**src/rtl/fetch_buffer.sv**
```systemverilog
// fetch_buffer: instruction fetch stage placed directly after the pc block.
// The stage turns the current PC into word reads on a req/ack memory port.
// Returned instructions and their PCs are held in a small circular FIFO for
// decode. A flush (jump or taken branch) empties the FIFO. A flush also causes
// any in-flight fetch to be discarded when its ack arrives.
//
// Ports:
//   clk, rst          clock; asynchronous active-low reset
//   pc                current PC from the pc block
//   flush             redirect this cycle
//   pcAdvance         pulse telling the pc block to perform PC+4 on this edge
//   memReq, memAddr   registered read request and word address
//   memAck, memData   memory accepted the request; instruction word this cycle
//   instValid         FIFO head valid
//   instData, instPc  head instruction and its PC (both 0 when not valid)
//   instReady         decode consumes the head when instValid & instReady

module fetch_buffer #(
    parameter int unsigned DEPTH = 2
) (
    input  logic        clk,
    input  logic        rst,
    input  logic [31:0] pc,
    input  logic        flush,
    output logic        pcAdvance,
    output logic        memReq,
    output logic [31:0] memAddr,
    input  logic        memAck,
    input  logic [31:0] memData,
    output logic        instValid,
    output logic [31:0] instData,
    output logic [31:0] instPc,
    input  logic        instReady
);

    localparam int unsigned PtrW = (DEPTH > 1) ? $clog2(DEPTH) : 1;
    localparam int unsigned CntW = $clog2(DEPTH + 1);

    typedef enum logic [1:0] {
        StIdle,
        StWait,
        StDiscard
    } state_e;

    state_e          state_q, state_d;
    logic            mem_req_q, mem_req_d;
    logic [31:0]     mem_addr_q, mem_addr_d;
    logic [CntW-1:0] count_q, count_d;
    logic [PtrW-1:0] head_q, head_d;
    logic [PtrW-1:0] tail_q, tail_d;

    logic [31:0]     data_mem [DEPTH];
    logic [31:0]     pc_mem   [DEPTH];

    logic            inst_valid;
    logic            push;
    logic            pop;
    logic [31:0]     occ_after_pop;
    logic            space;
    logic            keep_issuing;

    // The word address ignores the byte offset of the incoming PC.
    logic            unused_pc_low;
    assign unused_pc_low = ^pc[1:0];

    function automatic logic [PtrW-1:0] ptr_inc(input logic [PtrW-1:0] p);
        if (32'(p) == DEPTH - 1) begin
            return '0;
        end
        return p + PtrW'(1);
    endfunction

    assign inst_valid    = (count_q != '0);
    assign pop           = inst_valid & instReady & ~flush;
    // pop only happens when count_q >= 1, so this cannot underflow
    assign occ_after_pop = 32'(count_q) - 32'(pop);
    assign space         = (occ_after_pop < DEPTH);
    // room for the entry being written now plus the next back-to-back fetch
    assign keep_issuing  = ((occ_after_pop + 32'd1) < DEPTH);
    assign push          = memAck & (state_q == StWait) & ~flush;

    // ------------------------------------------------------------------
    // Fetch FSM
    // ------------------------------------------------------------------
    always_comb begin
        state_d    = state_q;
        mem_req_d  = mem_req_q;
        mem_addr_d = mem_addr_q;

        unique case (state_q)
            StIdle: begin
                if (space && !flush) begin
                    mem_req_d  = 1'b1;
                    mem_addr_d = {pc[31:2], 2'b00};
                    state_d    = StWait;
                end
            end
            StWait: begin
                if (memAck) begin
                    if (flush) begin
                        mem_req_d = 1'b0;
                        state_d   = StIdle;
                    end else if (keep_issuing) begin
                        mem_addr_d = mem_addr_q + 32'd4;
                    end else begin
                        mem_req_d = 1'b0;
                        state_d   = StIdle;
                    end
                end else if (flush) begin
                    // The request cannot be withdrawn, so drop its data later.
                    state_d = StDiscard;
                end
            end
            StDiscard: begin
                if (memAck) begin
                    mem_req_d = 1'b0;
                    state_d   = StIdle;
                end
            end
            default: begin
                mem_req_d = 1'b0;
                state_d   = StIdle;
            end
        endcase
    end

    // ------------------------------------------------------------------
    // FIFO bookkeeping; flush dominates any same-cycle push or pop
    // ------------------------------------------------------------------
    always_comb begin
        count_d = count_q;
        head_d  = head_q;
        tail_d  = tail_q;

        if (flush) begin
            count_d = '0;
            head_d  = '0;
            tail_d  = '0;
        end else begin
            if (push) begin
                tail_d = ptr_inc(tail_q);
            end
            if (pop) begin
                head_d = ptr_inc(head_q);
            end
            if (push && !pop) begin
                count_d = count_q + CntW'(1);
            end else if (pop && !push) begin
                count_d = count_q - CntW'(1);
            end
        end
    end

    always_ff @(posedge clk or negedge rst) begin
        if (!rst) begin
            state_q    <= StIdle;
            mem_req_q  <= 1'b0;
            mem_addr_q <= '0;
            count_q    <= '0;
            head_q     <= '0;
            tail_q     <= '0;
        end else begin
            state_q    <= state_d;
            mem_req_q  <= mem_req_d;
            mem_addr_q <= mem_addr_d;
            count_q    <= count_d;
            head_q     <= head_d;
            tail_q     <= tail_d;
        end
    end

    // Storage needs no reset: the outputs are gated by instValid.
    always_ff @(posedge clk) begin
        if (push) begin
            data_mem[tail_q] <= memData;
            pc_mem[tail_q]   <= mem_addr_q;
        end
    end

    assign pcAdvance = push;
    assign memReq    = mem_req_q;
    assign memAddr   = mem_addr_q;
    assign instValid = inst_valid;
    assign instData  = inst_valid ? data_mem[head_q] : 32'd0;
    assign instPc    = inst_valid ? pc_mem[head_q] : 32'd0;

endmodule

```
**config.mk**
```make
export PLATFORM = ihp-sg13g2
export DESIGN_NAME = fetch_buffer
export DESIGN_NICKNAME = d
export VERILOG_FILES = /design/src/rtl/fetch_buffer.sv
export SDC_FILE = /design/constraint.sdc
export NUM_CORES = 1
export LEC_CHECK = 0
export ABC_AREA = 1
export BUFFER_PORTS_ARGS = -buffer_cell sg13g2_buf_4
export CORE_ASPECT_RATIO = 0.5
export CORE_MARGIN = 18
export CORE_UTILIZATION = 60
export CTS_CLUSTER_SIZE = 6
export DETAILED_ROUTE_END_ITERATION = 7
export PLACE_DENSITY = 0.88
export SYNTH_ARGS = -nofsm -noshare
export SYNTH_HDL_FRONTEND = slang
export SYNTH_SLANG_ARGS = --single-unit
```
**constraint.sdc**
```tcl
create_clock -name clk -period 3.55 [get_ports clk]
set_clock_uncertainty 0.1 [all_clocks]
set_input_delay 0.71 -clock clk [delete_from_list [all_inputs] [get_ports clk]]
set_output_delay 0.71 -clock clk [all_outputs]
set_load 0.01 [all_outputs]
```
Yosys cells after proc, flatten, opt, wreduce, memory -nomap -nowiden:

Memory sizes are Yosys's and may differ from the RTL's.
Index checks and enable logic that the tools add are counted.

* add/subtract/negate cells: 7
* order comparisons: 2
* eq/ne operators: 9
* multiplexer cells: 39
* bitwise logic cells: 5
* reductions and logical operators: 15

Operators with widths (number)
* two-way mux 32 bit: 6
* < comparator 32 x 2 -> 1 bit, second input constant: 2
* one-hot mux 32 bit (2 select lines): 1
* adder 32 x 3 -> 32 bit, second input constant: 1
* two-way mux 1 bit: 21
* two-way mux 2 bit: 9
* != test 2 bit, second input constant: 5
* AND reduction 4 bit: 2
* nonzero test 2 bit: 4
* != test 3 bit, second input constant: 2
* one-hot mux 2 bit (3 select lines): 1
* AND reduction 5 bit: 1
* adder 3 x 2 -> 4 bit, second input constant: 1
* AND 1 bit: 4
* logical AND 1 bit: 3
* logical NOT 1 bit: 3
* one-hot mux 1 bit (3 select lines): 1
* nonzero test 3 bit: 1
* subtractor 2 x 1 -> 3 bit: 1
* adder 1 bit, second input constant: 2
* adder 2 x 1 -> 2 bit, second input constant: 1
* == test 2 x 1 -> 1 bit, second input constant: 1
* == test 2 bit, second input constant: 1
* logical NOT 2 bit: 1
* other kinds (2): 2

* register bits: 39
* RAM bits: 128
* word-level logic and storage cells: 85
* memories: 2

Memories
* data_mem: words 2, width 32, rd ports 1, clocked after Yosys merged registers in 0, wr ports 1, line 52 `logic [31:0] data_mem [DEPTH];`
* pc_mem: words 2, width 32, rd ports 1, clocked after Yosys merged registers in 0, wr ports 1, line 53 `logic [31:0] pc_mem [DEPTH];`

Logic depth before layout (Yosys ltp):

Gate-level depths: netlist of the first run.

* word-level depth: 10
* depth in mapped cells: 15
* mapped depth without buffers: 15

Least setup slack after synthesis of the first run:

Ideal clock, no wire load.

* kind: register to register
* start point: reg mem_addr_q[3] (netlist: memAddr[3])
* end point: reg mem_addr_q[28] (netlist: memAddr[28])
* data arrival time: 2.152 ns
* required time: 3.327 ns
* setup slack: 1.175 ns
* stages on the path, launching flop included: 15
* path buffers: 0
* period minus slack after synthesis: 2.375 ns
* cells stage by stage: dfrbpq_1 > nand2_2 > nor3_2 > nand4_1 > nor3_2 > nand4_1 > nor3_2 > nand4_1 > nor3_2 > nand4_1 > nor3_2 > nand2_2 > xnor2_1 > nor2_2 > o21ai_1

* longest elaborated chain between the ends: 5

Ends and longest elaborated chain
* start, declared: line 47 `logic [31:0] mem_addr_q, mem_addr_d;`
* start signal, assigned: line 165 `mem_addr_q <= mem_addr_d;`
* adder 32 x 3 -> 32 bit: line 104 `mem_addr_d = mem_addr_q + 32'd4;`
* two-way mux 32 bit: line 103 `end else if (keep_issuing) begin`
* two-way mux 32 bit: line 100 `if (flush) begin`
* two-way mux 32 bit: line 99 `if (memAck) begin`
* one-hot mux 32 bit (2 select lines): line 90 `unique case (state_q)`

Every way passes these cells. The select of a mux whose other input is x is not followed.
A chain may end at the register's enable or synchronous reset.

Final worst setup path of the first run:

* start point: reg mem_addr_q[3] (netlist: memAddr[3])
* end point: reg mem_addr_q[31] (netlist: memAddr[31])

The elaborated chain is that of the path after synthesis.

==> results.tsv, run 1 <==
stage	metric	value	unit
sta	fin_crit_sh	85.3	%
setup_path	reg2reg_depth	15	
synth	avgSynthCellArea	15.2	um^2
finish	design.final.nets	1370	
finish	drive_above_1_share	17.3	%
route	total_metal4_wirelength_after_detailed_routing	1.71	mm
route	post_detailed_route_via_to_cell_ratio	5.75	
floorplanning	die_w	254	um
clock_network	tritoncts	done	
floorplanning	n_tap_cell	0	
global_route	grt_antenna_before_repair	0	
place	placement.io_buffers	161	
setup_path	critical_path.cell_chain	nand2_2 > nor3_2 > nand4_1 > nor3_2 > nand4_1 > nor3_2 > nand4_1 > nor3_2 > nand4_1 > nor3_2 > nand3_1 > nand2_1 > nand3_1 > nand2_1 > nand2_2	
setup_path	path_delay_family	simple AND/OR/NAND/NOR gates	
min_path	worstHoldStart	pc_mem[0][4]	
pwr	leakagePower	406	nW
finish	layout_common_cells	sg13g2_o21ai_1 (234), sg13g2_dfrbpq_1 (161), sg13g2_buf_4 (161)	
place	dp_worst_setup_slack	0.630	ns
finish	multi_input_comb_area	0.00502	mm^2
setup_path	critPathLaunchType	flip-flop	
sta	setup_violations	0	
pwr	power.ir.vdd_worst	9.40	mV
setup_path	critPathMaxFanout	6	
setup_path	worst-r2r-setup-slack	0.52	ns
clock_network	cts-htree-levels	5	
clock_network	cts_inserted_buffers	49	
sta	drv_slew	0	
synth	synth_seq_cells	161	
clock_network	clk_latency	0.36	ns
route	route.vias.total	7479	
route	detailedRoute.firstPassIterationCount	5	
route	post-route-drc-count	0	
synth	post_synth_main_area_contributors	sg13g2_dfrbpq_1 (56%), sg13g2_o21ai_1 (15%), sg13g2_nand2_1 (8.0%)	
sta	fanout_violations	1	
route	dr_wl_metal3	11.5	mm
setup_path	crit_path_max_incr_delay	0.34	ns
floorplanning	ios	168	
clock_network	cts.sink_count	161	
finish	mostFrequentLayoutCell	sg13g2_o21ai_1	
sta	final_hold_viol_count	0	
setup_path	worst_ep_arrival_time	3.17	ns
min_path	timing.hold.worst_path_depth	2	
global_route	maximum_number_of_pins_on_one_net_before_global_route_repair	17	
route	routed_wl	31.5	mm
route	metal2_length	18.3	mm
sta	max_slew.worst_pin.slew	0.330	ns
clock_network	cts-root-buf	sg13g2_buf_8	
route	antenna_violating_nets_post_route	0	
status	violated_checks	fanout limit	
floorplanning	chipHeight	145	um
min_path	worst_hold_path_type	reg -> reg	
setup_path	critPathBufInv	0	
floorplanning	core_area	0.0230	mm^2
setup_path	cp.required	3.69	ns
clock_network	post-cts-setup-buffers	0	
clock_network	postCtsHoldBufs	0	
synth	synth.largest_area_cell	sg13g2_dfrbpq_1	
floorplanning	initial_utilization	61.8	%
floorplanning	design.die.area	0.0367	mm^2
finish	regArea	0.00789	mm^2
place	detailed_place_hpwl	23.6	mm
synth	synth.distinct_cells	27	
clock_network	path_clk_slew	0.03	ns
setup_path	cpMostUsedCell	sg13g2_nor3_2	
global_route	gr-usage-all-layers	11.4	%
route	first_iter_violations	604	
synth	synth.cell_area	0.0142	mm^2
pwr	power.density_cell_area	443	mW/mm^2
sta	least_setup_slack_across_all_paths_after_layout	0.524	ns
setup_path	worstSetupEndpointType	flip-flop	
setup_path	critPathLaunch	memAddr[3]	
synth	yosysWarningCount	1	
clock_network	longest_clk_path_bufs	3	
status	run_status	finished, violations left	
global_route	grt_pass1_wl	50.3	mm
clock_network	cts_resized	0	
route	routed_wire_length_per_instance	24.3	um
run	max_cap_viol_count	0	
setup_path	critPathKind	reg -> reg	
synth	yosys.area.top_type_share	55.5	%
sta	timing.final.crit_period	3.03	ns
finish	layout.core_utilization	83.3	%
finish	final-instance-count-excl-fill	1300	
global_route	global_route.overflow_total	0	
sta	maxClockFrequency	330	MHz
setup_path	critical-path-slowest-cell	sg13g2_nand4_1	
setup_path	worst_r2r_endpoint	memAddr[31]	
sta	rsz_0062_raised_after_global_routing	no	
synth	syn-instance-count	934	
floorplanning	num_rows	28	
setup_path	r2r_start	memAddr[3]	
synth	synth-seq-area-share	55.5	%
min_path	worstHoldEndpoint	pc_mem[0][4]	
place	finalWeightedCongestion	0.501	
finish	insertedDiodeCount	0	
global_route	grt_pass1_vias	7481	
place	placed_cells_incl_taps	1250	
finish	num-fill-cells	827	
sta	timing.max_slew.rel_slack	86.8	%
sta	setup_total_negative_slack	0	ns
finish	layout-area-overhead-vs-synth	34.8	%
==> worst register-to-register path: stages, from the launching register on <==
cell and delay [ns]:
sg13g2_dfrbpq_1 0.22, sg13g2_nand2_2 0.10, sg13g2_nor3_2 0.14, sg13g2_nand4_1 0.23
sg13g2_nor3_2 0.16, sg13g2_nand4_1 0.26, sg13g2_nor3_2 0.22, sg13g2_nand4_1 0.28
sg13g2_nor3_2 0.20, sg13g2_nand4_1 0.34, sg13g2_nor3_2 0.29, sg13g2_nand3_1 0.12
sg13g2_nand2_1 0.06, sg13g2_nand3_1 0.09, sg13g2_nand2_1 0.07, sg13g2_nand2_2 0.04
==> report_power, final <==
group | switching [mW] | internal, mW
Sequential | 0.332 | 3.62
Clock | 0.608 | 1.34
Combinational | 1.43 | 1.14
Total | 2.37 | 6.10
==> cell type report <==
| class | count | area share [%] |
|---|---|---|
| timing repair buffer | 254 | 15.8 |
| sequential | 161 | 41.2 |
| inverter | 143 | 4.08 |
| clock inverter | 1 | 0.0284 |
| clock buffer | 49 | 7.86 |
| multi-input combinational | 564 | 26.2 |
| tie | 128 | 4.85 |
==> worst max path at each step <==
stage               slack (ns)  depth (start not counted)          end
floorplan                 1.18                         14  memAddr[28]
global placement          0.84                         15  memAddr[31]
detailed placement        0.63                         14  memAddr[30]
CTS                       0.58                         15  memAddr[31]
global route              0.26                         15  memAddr[31]
finish                    0.52                         15  memAddr[31]
==> logic make-up after synthesis <==
| logic type | synth area share (%) |
|---|---|
| muxes | 0.383 |
| xor gates and xnor gates | 0.920 |
| other | 0.102 |
| buffers and inverters | 9.03 |
| and+or+nand+nor | 11.9 |
| AOI/OAI and AO/OA | 22.2 |
| DFF | 55.5 |
==> synth_stat cells, drive strengths merged <==
cell / number
xnor2: 9
a21o: 11
mux2: 3
a22oi: 12
nand2b: 6
nand3b: 3
nand3: 8
and2: 2
nand2: 160
nor3: 8
inv: 143
nand4: 6
a21oi: 83
nor2: 18
buf: 64
tielo: 1
tiehi: 1
o21ai: 234
nor2b: 1
dfrbpq: 161
==> flip-flops by register name, summed over array words and instances, names as in the netlist <==
register	flops
pc_mem	60
memReq	1
tail_q	1
count_q	2
memAddr	30
data_mem	64
state_q	2
head_q	1
==> through the flow <==
| stage | power, mW | area, um^2 | hold WS, ns |
|---|---|---|---|
| 6_report | 8.47 | 19100 | 0.189 |
| 3_5_place_dp | 6.49 | 17600 | 0.183 |
| 4_1_cts | 8.49 | 19100 | 0.191 |
| 3_3_place_gp | 6.36 | 17600 | 0.179 |
| 2_1_floorplan | 5.24 | 15100 | 0.169 |
| 5_1_grt | 8.91 | 19100 | 0.203 |
==> layer usage <==
| metal | up-vias | global-route usage (%) | part of all wire (%) |
|---|---|---|---|
| Metal5 | - | 0 | 0.041 |
| Metal1 | 3786 | - | - |
| Metal3 | 299 | 14.9 | 37 |
| Metal4 | 4 | 0.546 | 5.4 |
| Metal2 | 3390 | 32.1 | 58 |
Note: power is estimated with default switching activity, not from simulation.
==> run 2: changes to the inputs <==
--- a/config.mk
+++ b/config.mk
@@ -9,10 +9,11 @@
 export BUFFER_PORTS_ARGS = -buffer_cell sg13g2_buf_4
 export CORE_ASPECT_RATIO = 0.5
 export CORE_MARGIN = 18
-export CORE_UTILIZATION = 60
+export CORE_UTILIZATION = 56
+export CTS_CLUSTER_DIAMETER = 40
 export CTS_CLUSTER_SIZE = 6
 export DETAILED_ROUTE_END_ITERATION = 7
-export PLACE_DENSITY = 0.88
+export PLACE_DENSITY = 0.83
 export SYNTH_ARGS = -nofsm -noshare
 export SYNTH_HDL_FRONTEND = slang
 export SYNTH_SLANG_ARGS = --single-unit
==> constraint.sdc (replaced) <==
create_clock -name clk -period 3.1 [get_ports clk]
set_clock_uncertainty 0.1 [all_clocks]
set_input_delay 0.62 -clock clk [delete_from_list [all_inputs] [get_ports clk]]
set_output_delay 0.62 -clock clk [all_outputs]
set_load 0.01 [all_outputs]
==> results.tsv, run 2 (synthesis results as in run 1) <==
stage	metric	value	unit	change
route	first_iter_violations	458		-24%
finish	drive_above_1_share	17.2	%	-0.12 points
finish	max_reg_flops	64		unchanged
route	post-route-drc-count	0		unchanged
clock_network	cts.sink_count	161		unchanged
global_route	grt_pass1_wl	47.1	mm	-6.4%
route	total_metal4_wirelength_after_detailed_routing	1.16	mm	-32%
global_route	gr-usage-all-layers	10.1	%	-1.2 points
setup_path	critical-path-slowest-cell	sg13g2_nand4_1		
sta	drv_slew	0		unchanged
setup_path	critPathLaunchType	flip-flop		
global_route	grt_antenna_before_repair	0		unchanged
setup_path	r2r_start	memAddr[3]		
floorplanning	ios	168		unchanged
setup_path	worstSetupEndpointType	flip-flop		
sta	setup_violations	0		unchanged
clock_network	tritoncts	done		
setup_path	cpMostUsedCell	sg13g2_nor3_2		
setup_path	critPathKind	reg -> reg		
route	routed_wire_length_per_instance	22.8	um	-6.2%
finish	num-fill-cells	1001		+21%
route	route.vias.total	7254		-3.0%
route	metal2_length	17.6	mm	-3.9%
setup_path	worst_r2r_endpoint	memAddr[31]		
sta	final_hold_viol_count	0		unchanged
route	routed_wl	29.7	mm	-6.0%
sta	timing.final.crit_period	2.83	ns	-0.197 ns
floorplanning	die_w	261	um	+3.0%
setup_path	cp.required	3.24	ns	-0.45 ns
route	post_detailed_route_via_to_cell_ratio	5.57		-3.2%
finish	mostFrequentLayoutCell	sg13g2_o21ai_1		
global_route	maximum_number_of_pins_on_one_net_before_global_route_repair	17		unchanged
global_route	global_route.overflow_total	0		unchanged
place	finalWeightedCongestion	0.498		-0.68%
place	placement.io_buffers	161		unchanged
place	detailed_place_hpwl	23.0	mm	-2.7%
place	dp_worst_setup_slack	0.195	ns	-0.435 ns
status	violated_checks	fanout limit		
finish	layout_common_cells	sg13g2_o21ai_1 (234), sg13g2_buf_4 (162), sg13g2_dfrbpq_1 (161)		
clock_network	cts-root-buf	sg13g2_buf_8		
route	antenna_violating_nets_post_route	0		unchanged
setup_path	worst_ep_arrival_time	2.97	ns	-0.20 ns
run	max_cap_viol_count	0		unchanged
floorplanning	num_rows	29		+3.6%
min_path	worstHoldStart	data_mem[0][1]		
clock_network	clk_latency	0.36	ns	about the same
route	detailedRoute.firstPassIterationCount	5		unchanged
global_route	grt_pass1_vias	7074		-5.4%
finish	max_flop_register	data_mem		
floorplanning	design.die.area	0.0388	mm^2	+5.7%
pwr	finalPower	9.62	mW	+14%
sta	maxClockFrequency	353	MHz	+7.0%
clock_network	longest_clk_path_bufs	3		unchanged
pwr	leakagePower	497	nW	+23%
sta	timing.max_slew.rel_slack	82.9	%	-3.9 points
pwr	power.density_cell_area	502	mW/mm^2	+13%
min_path	worstHoldEndpoint	data_mem[0][1]		
finish	design.final.nets	1373		+0.22%
status	run_status	finished, violations left		
clock_network	postCtsHoldBufs	0		unchanged
sta	least_setup_slack_across_all_paths_after_layout	0.271	ns	-0.253 ns
setup_path	critPathMaxFanout	6		unchanged
sta	fin_crit_sh	91.3	%	+6.0 points
min_path	timing.hold.worst_path_depth	2		unchanged
sta	max_slew.worst_pin.slew	0.428	ns	+0.0975 ns
floorplanning	n_tap_cell	0		unchanged
setup_path	crit_path_max_incr_delay	0.29	ns	-0.05 ns
floorplanning	chipHeight	149	um	+2.6%
min_path	worst_hold_path_type	reg -> reg		
sta	fanout_violations	1		unchanged
route	dr_wl_metal3	10.9	mm	-5.4%
setup_path	worst-r2r-setup-slack	0.27	ns	-0.25 ns
route	highest_signal_layer_in_the_routed_design	Metal5		
setup_path	reg2reg_depth	16		+1
finish	insertedDiodeCount	0		unchanged
clock_network	cts-htree-levels	5		unchanged
pwr	power.ir.vdd_worst	7.68	mV	-18%
floorplanning	initial_utilization	57.7	%	-4.2 points
clock_network	path_clk_slew	0.03	ns	about the same
clock_network	cts_inserted_buffers	49		unchanged
setup_path	critical_path.cell_chain	nand2_2 > nor3_2 > nand4_1 > nor3_2 > nand4_1 > nor3_2 > nand4_1 > nor3_2 > nand4_1 > buf_4 > nor3_2 > nand3_1 > nand2_1 > nand3_1 > nand2_1 > nand2_2		
finish	layout-area-overhead-vs-synth	34.9	%	
floorplanning	core_area	0.0246	mm^2	+7.2%
[run 2: cell count changes in the layout (fill, tap and decap cells not counted)]
cell	previous run	this run
sg13g2_buf_4	161	162
sg13g2_buf_1	91	95
sg13g2_buf_2	2	0
[run 2: cell type report]
class	instances	area [um^2]	share of cell area [%]
Multi-Input combinational cell	564	5020	26.2
Clock inverter	1	5.44	0.0284
Clock buffer	49	1500	7.85
Inverter	143	780	4.07
Sequential cell	161	7890	41.2
Tie cell	128	929	4.85
Timing Repair Buffer	257	3040	15.9
[run 2: what timing repair did]
action / 4_1_cts / 5_1_grt
setup endpoints to repair: 0 / 7
endpoints found under the hold margin: 0 / 0
gates resized for setup: 0 / 0
setup buffers: 0 / 2
[run 2: critical path, delay by kind of cell, from the launching register on]
| kind | cells | cell delay (ns) |
|---|---|---|
| buffers and inverters | 1 | 0.12 |
| flip-flops | 1 | 0.23 |
| AND/OR/NAND/NOR | 15 | 2.27 |
[run 2: worst max-delay path by stage]
stage                from           to  slack, ns  cells after the start
2_1_floorplan  memAddr[3]  memAddr[28]       0.73                     14
3_3_place_gp   memAddr[3]  memAddr[31]       0.39                     15
3_5_place_dp   memAddr[3]  memAddr[31]       0.19                     15
4_1_cts        memAddr[3]  memAddr[31]       0.16                     15
5_1_grt        memAddr[3]  memAddr[31]      -0.01                     16
6_report       memAddr[3]  memAddr[31]       0.27                     16
[run 2: stage by stage]
stage | utilization, % | instances | hold slack [ns] | setup TNS, ns | cell area (um^2)
after floorplan | - | 1060 | 0.169 | 0 | 15100
after global placement | 71.6 | 1251 | 0.180 | 0 | 17600
after detailed placement | 71.6 | 1251 | 0.183 | 0 | 17600
after CTS | 77.7 | 1301 | 0.192 | 0 | 19100
after global routing | 77.8 | 1303 | 0.203 | -0.0171 | 19200
final | 77.8 | 1303 | 0.192 | 0 | 19200
[run 2: metal layers]
metal	up-vias	global-route usage, %
Metal1	3787	-
Metal2	3255	29.2
Metal3	210	13.4
Metal4	2	0.0347
Metal5	-	0
[run 2: report_power, final]
group          switching, mW  internal, mW
Clock                  0.691          1.53
Combinational           1.58          1.30
Sequential             0.374          4.15
==> run 3: changes to the inputs <==
--- a/config.mk
+++ b/config.mk
@@ -9,11 +9,11 @@
 export BUFFER_PORTS_ARGS = -buffer_cell sg13g2_buf_4
 export CORE_ASPECT_RATIO = 0.5
 export CORE_MARGIN = 18
-export CORE_UTILIZATION = 56
+export CORE_UTILIZATION = 55
 export CTS_CLUSTER_DIAMETER = 40
 export CTS_CLUSTER_SIZE = 6
 export DETAILED_ROUTE_END_ITERATION = 7
-export PLACE_DENSITY = 0.83
+export PLACE_DENSITY = 0.81
 export SYNTH_ARGS = -nofsm -noshare
 export SYNTH_HDL_FRONTEND = slang
 export SYNTH_SLANG_ARGS = --single-unit
==> constraint.sdc (replaced) <==
create_clock -name clk -period 3.6 [get_ports clk]
set_clock_uncertainty 0.1 [all_clocks]
set_input_delay 0.72 -clock clk [delete_from_list [all_inputs] [get_ports clk]]
set_output_delay 0.72 -clock clk [all_outputs]
set_load 0.01 [all_outputs]
==> results.tsv, run 3 (synthesis results as in run 1) <==
stage	metric	value	unit	change
sta	timing.final.crit_period	2.99	ns	+0.162 ns
route	antenna_violating_nets_post_route	0		unchanged
route	routed_wl	29.4	mm	-0.75%
finish	drive_above_1_share	17.2	%	about the same
finish	multi_input_comb_area	0.00502	mm^2	unchanged
route	routed_wire_length_per_instance	22.7	um	-0.37%
setup_path	critPathKind	reg -> reg		
route	first_iter_violations	472		+3.1%
setup_path	worstSetupEndpointType	flip-flop		
sta	max_slew.worst_pin.slew	0.349	ns	-0.0785 ns
sta	drv_slew	0		unchanged
setup_path	critPathMaxFanout	6		unchanged
floorplanning	die_w	263	um	+0.78%
clock_network	clk_latency	0.36	ns	about the same
setup_path	path_delay_family	simple AND/OR/NAND/NOR gates		
pwr	power.ir.vdd_worst	12.7	mV	+65%
route	dr_wl_metal3	11.3	mm	+3.5%
setup_path	critical-path-slowest-cell	sg13g2_nand4_1		
global_route	grt_pass1_vias	7096		+0.31%
sta	final_hold_viol_count	0		unchanged
floorplanning	ios	168		unchanged
route	highest_signal_layer_in_the_routed_design	Metal5		
place	postPlaceCellArea	0.0176	mm^2	-0.12%
finish	layout-area-overhead-vs-synth	34.6	%	
setup_path	critPathBufInv	0		-1
sta	fanout_violations	1		unchanged
clock_network	post-cts-setup-buffers	0		unchanged
global_route	maximum_number_of_pins_on_one_net_before_global_route_repair	17		unchanged
floorplanning	initial_utilization	57.2	%	-0.49 points
sta	timing.max_slew.rel_slack	86.1	%	+3.1 points
pwr	power.density_cell_area	433	mW/mm^2	-14%
status	run_status	finished, violations left		
min_path	worst_hold_path_type	reg -> reg		
setup_path	worst_ep_arrival_time	3.11	ns	+0.14 ns
clock_network	cts-root-buf	sg13g2_buf_8		
status	violated_checks	fanout limit		
clock_network	tritoncts	done		
floorplanning	design.die.area	0.0394	mm^2	+1.5%
route	route.vias.total	7187		-0.92%
floorplanning	core_area	0.0248	mm^2	+0.85%
floorplanning	num_rows	29		unchanged
global_route	global_route.overflow_total	0		unchanged
clock_network	path_clk_slew	0.02	ns	about the same
setup_path	critical_path.cell_chain	nand2_2 > nor3_2 > nand4_1 > nor3_2 > nand4_1 > nor3_2 > nand4_1 > nor3_2 > nand4_1 > nor3_2 > nand2_2 > xnor2_1 > nor2_2 > o21ai_1		
clock_network	cts_resized	0		unchanged
place	detailed_place_hpwl	23.2	mm	+1.1%
finish	num-fill-cells	1065		+6.4%
clock_network	postCtsHoldBufs	0		unchanged
clock_network	longest_clk_path_bufs	3		unchanged
finish	layout.core_utilization	77.0	%	-0.83 points
clock_network	cts-htree-levels	5		unchanged
setup_path	worst-r2r-setup-slack	0.61	ns	+0.34 ns
sta	rsz_0062_raised_after_global_routing	no		
place	placement.io_buffers	161		unchanged
finish	mostFrequentLayoutCell	sg13g2_o21ai_1		
setup_path	critPathLaunchType	flip-flop		
global_route	grt_pass1_wl	46.6	mm	-1.1%
sta	fin_crit_sh	83.1	%	-8.2 points
finish	finish.instance_area	0.0191	mm^2	-0.23%
route	total_metal4_wirelength_after_detailed_routing	1.01	mm	-13%
sta	maxClockFrequency	334	MHz	-5.4%
route	detailedRoute.firstPassIterationCount	5		unchanged
clock_network	cts.sink_count	161		unchanged
global_route	grt_antenna_before_repair	0		unchanged
pwr	leakagePower	507	nW	+2.0%
setup_path	cpMostUsedCell	sg13g2_nor3_2		
setup_path	crit_path_max_incr_delay	0.31	ns	+0.02 ns
finish	final-instance-count-excl-fill	1298		-0.38%
finish	layout_common_cells	sg13g2_o21ai_1 (234), sg13g2_dfrbpq_1 (161), sg13g2_buf_4 (161)		
clock_network	cts_inserted_buffers	49		unchanged
floorplanning	n_tap_cell	0		unchanged
finish	insertedDiodeCount	0		unchanged
floorplanning	chipHeight	150	um	+0.69%
finish	max_reg_flops	64		unchanged
finish	regArea	0.00789	mm^2	unchanged
finish	max_flop_register	data_mem		
run	max_cap_viol_count	0		unchanged
setup_path	cp.required	3.72	ns	+0.48 ns
route	post_detailed_route_via_to_cell_ratio	5.54		-0.54%
route	post-route-drc-count	0		unchanged
finish	design.final.nets	1368		-0.36%
place	finalWeightedCongestion	0.489		-1.9%
route	metal2_length	17.1	mm	-2.6%
place	placed_cells_incl_taps	1248		-0.24%
sta	whs	0.189	ns	-0.00287 ns
sta	setup_violations	0		unchanged
global_route	gr-usage-all-layers	9.86	%	-0.28 points
sta	setup_total_negative_slack	0	ns	unchanged
run 3: cell count changes in the layout (fill, tap and decap cells not counted):
cell / before / now
sg13g2_buf_4: 162 / 161
sg13g2_buf_1: 95 / 91
run 3: final timing paths:
kind                                 from        endpoint  depth (start not counted)
setup / recovery               memAddr[3]     memAddr[28]                         14
hold / removal             data_mem[0][9]  data_mem[0][9]                          2
setup reg to reg               memAddr[3]     memAddr[28]                         14
hold reg to reg            data_mem[0][9]  data_mem[0][9]                          2
max in group asynchronous             rst      memAddr[5]                          3
min in group asynchronous             rst     memAddr[12]                          1
run 3: per-stage QoR:
stage                     power [mW]  setup slack (ns)
after floorplan                 5.16              1.23
after global placement          6.28             0.870
after detailed placement        6.38             0.670
after CTS                       8.31             0.656
after global routing            8.71             0.286
final                           8.27             0.609
run 3: cell type report:
cell class	instances	share of cell area [%]
tie cells	128	4.86
clock inverters	1	0.0285
flip-flops and latches	161	41.3
inverters	143	4.08
multi-input cells	564	26.2
clock buffers	49	7.87
repair buffers	252	15.7
run 3: where the power goes:
part	internal [mW]	switching, mW
combinational	1.12	1.36
sequential	3.57	0.316
clock	1.32	0.593
total	6.01	2.27
run 3: per-layer routing:
layer   vias up  GRT usage (%)
Metal5        -              0
Metal4        6          0.102
Metal3      194           13.7
Metal2     3200           27.4
Metal1     3787              -
run 3: worst min-delay path, cell delays in order, from the launching register on:
cell	delay, ns
sg13g2_dfrbpq_1	0.17
sg13g2_nand2_1	0.04
sg13g2_o21ai_1	0.04
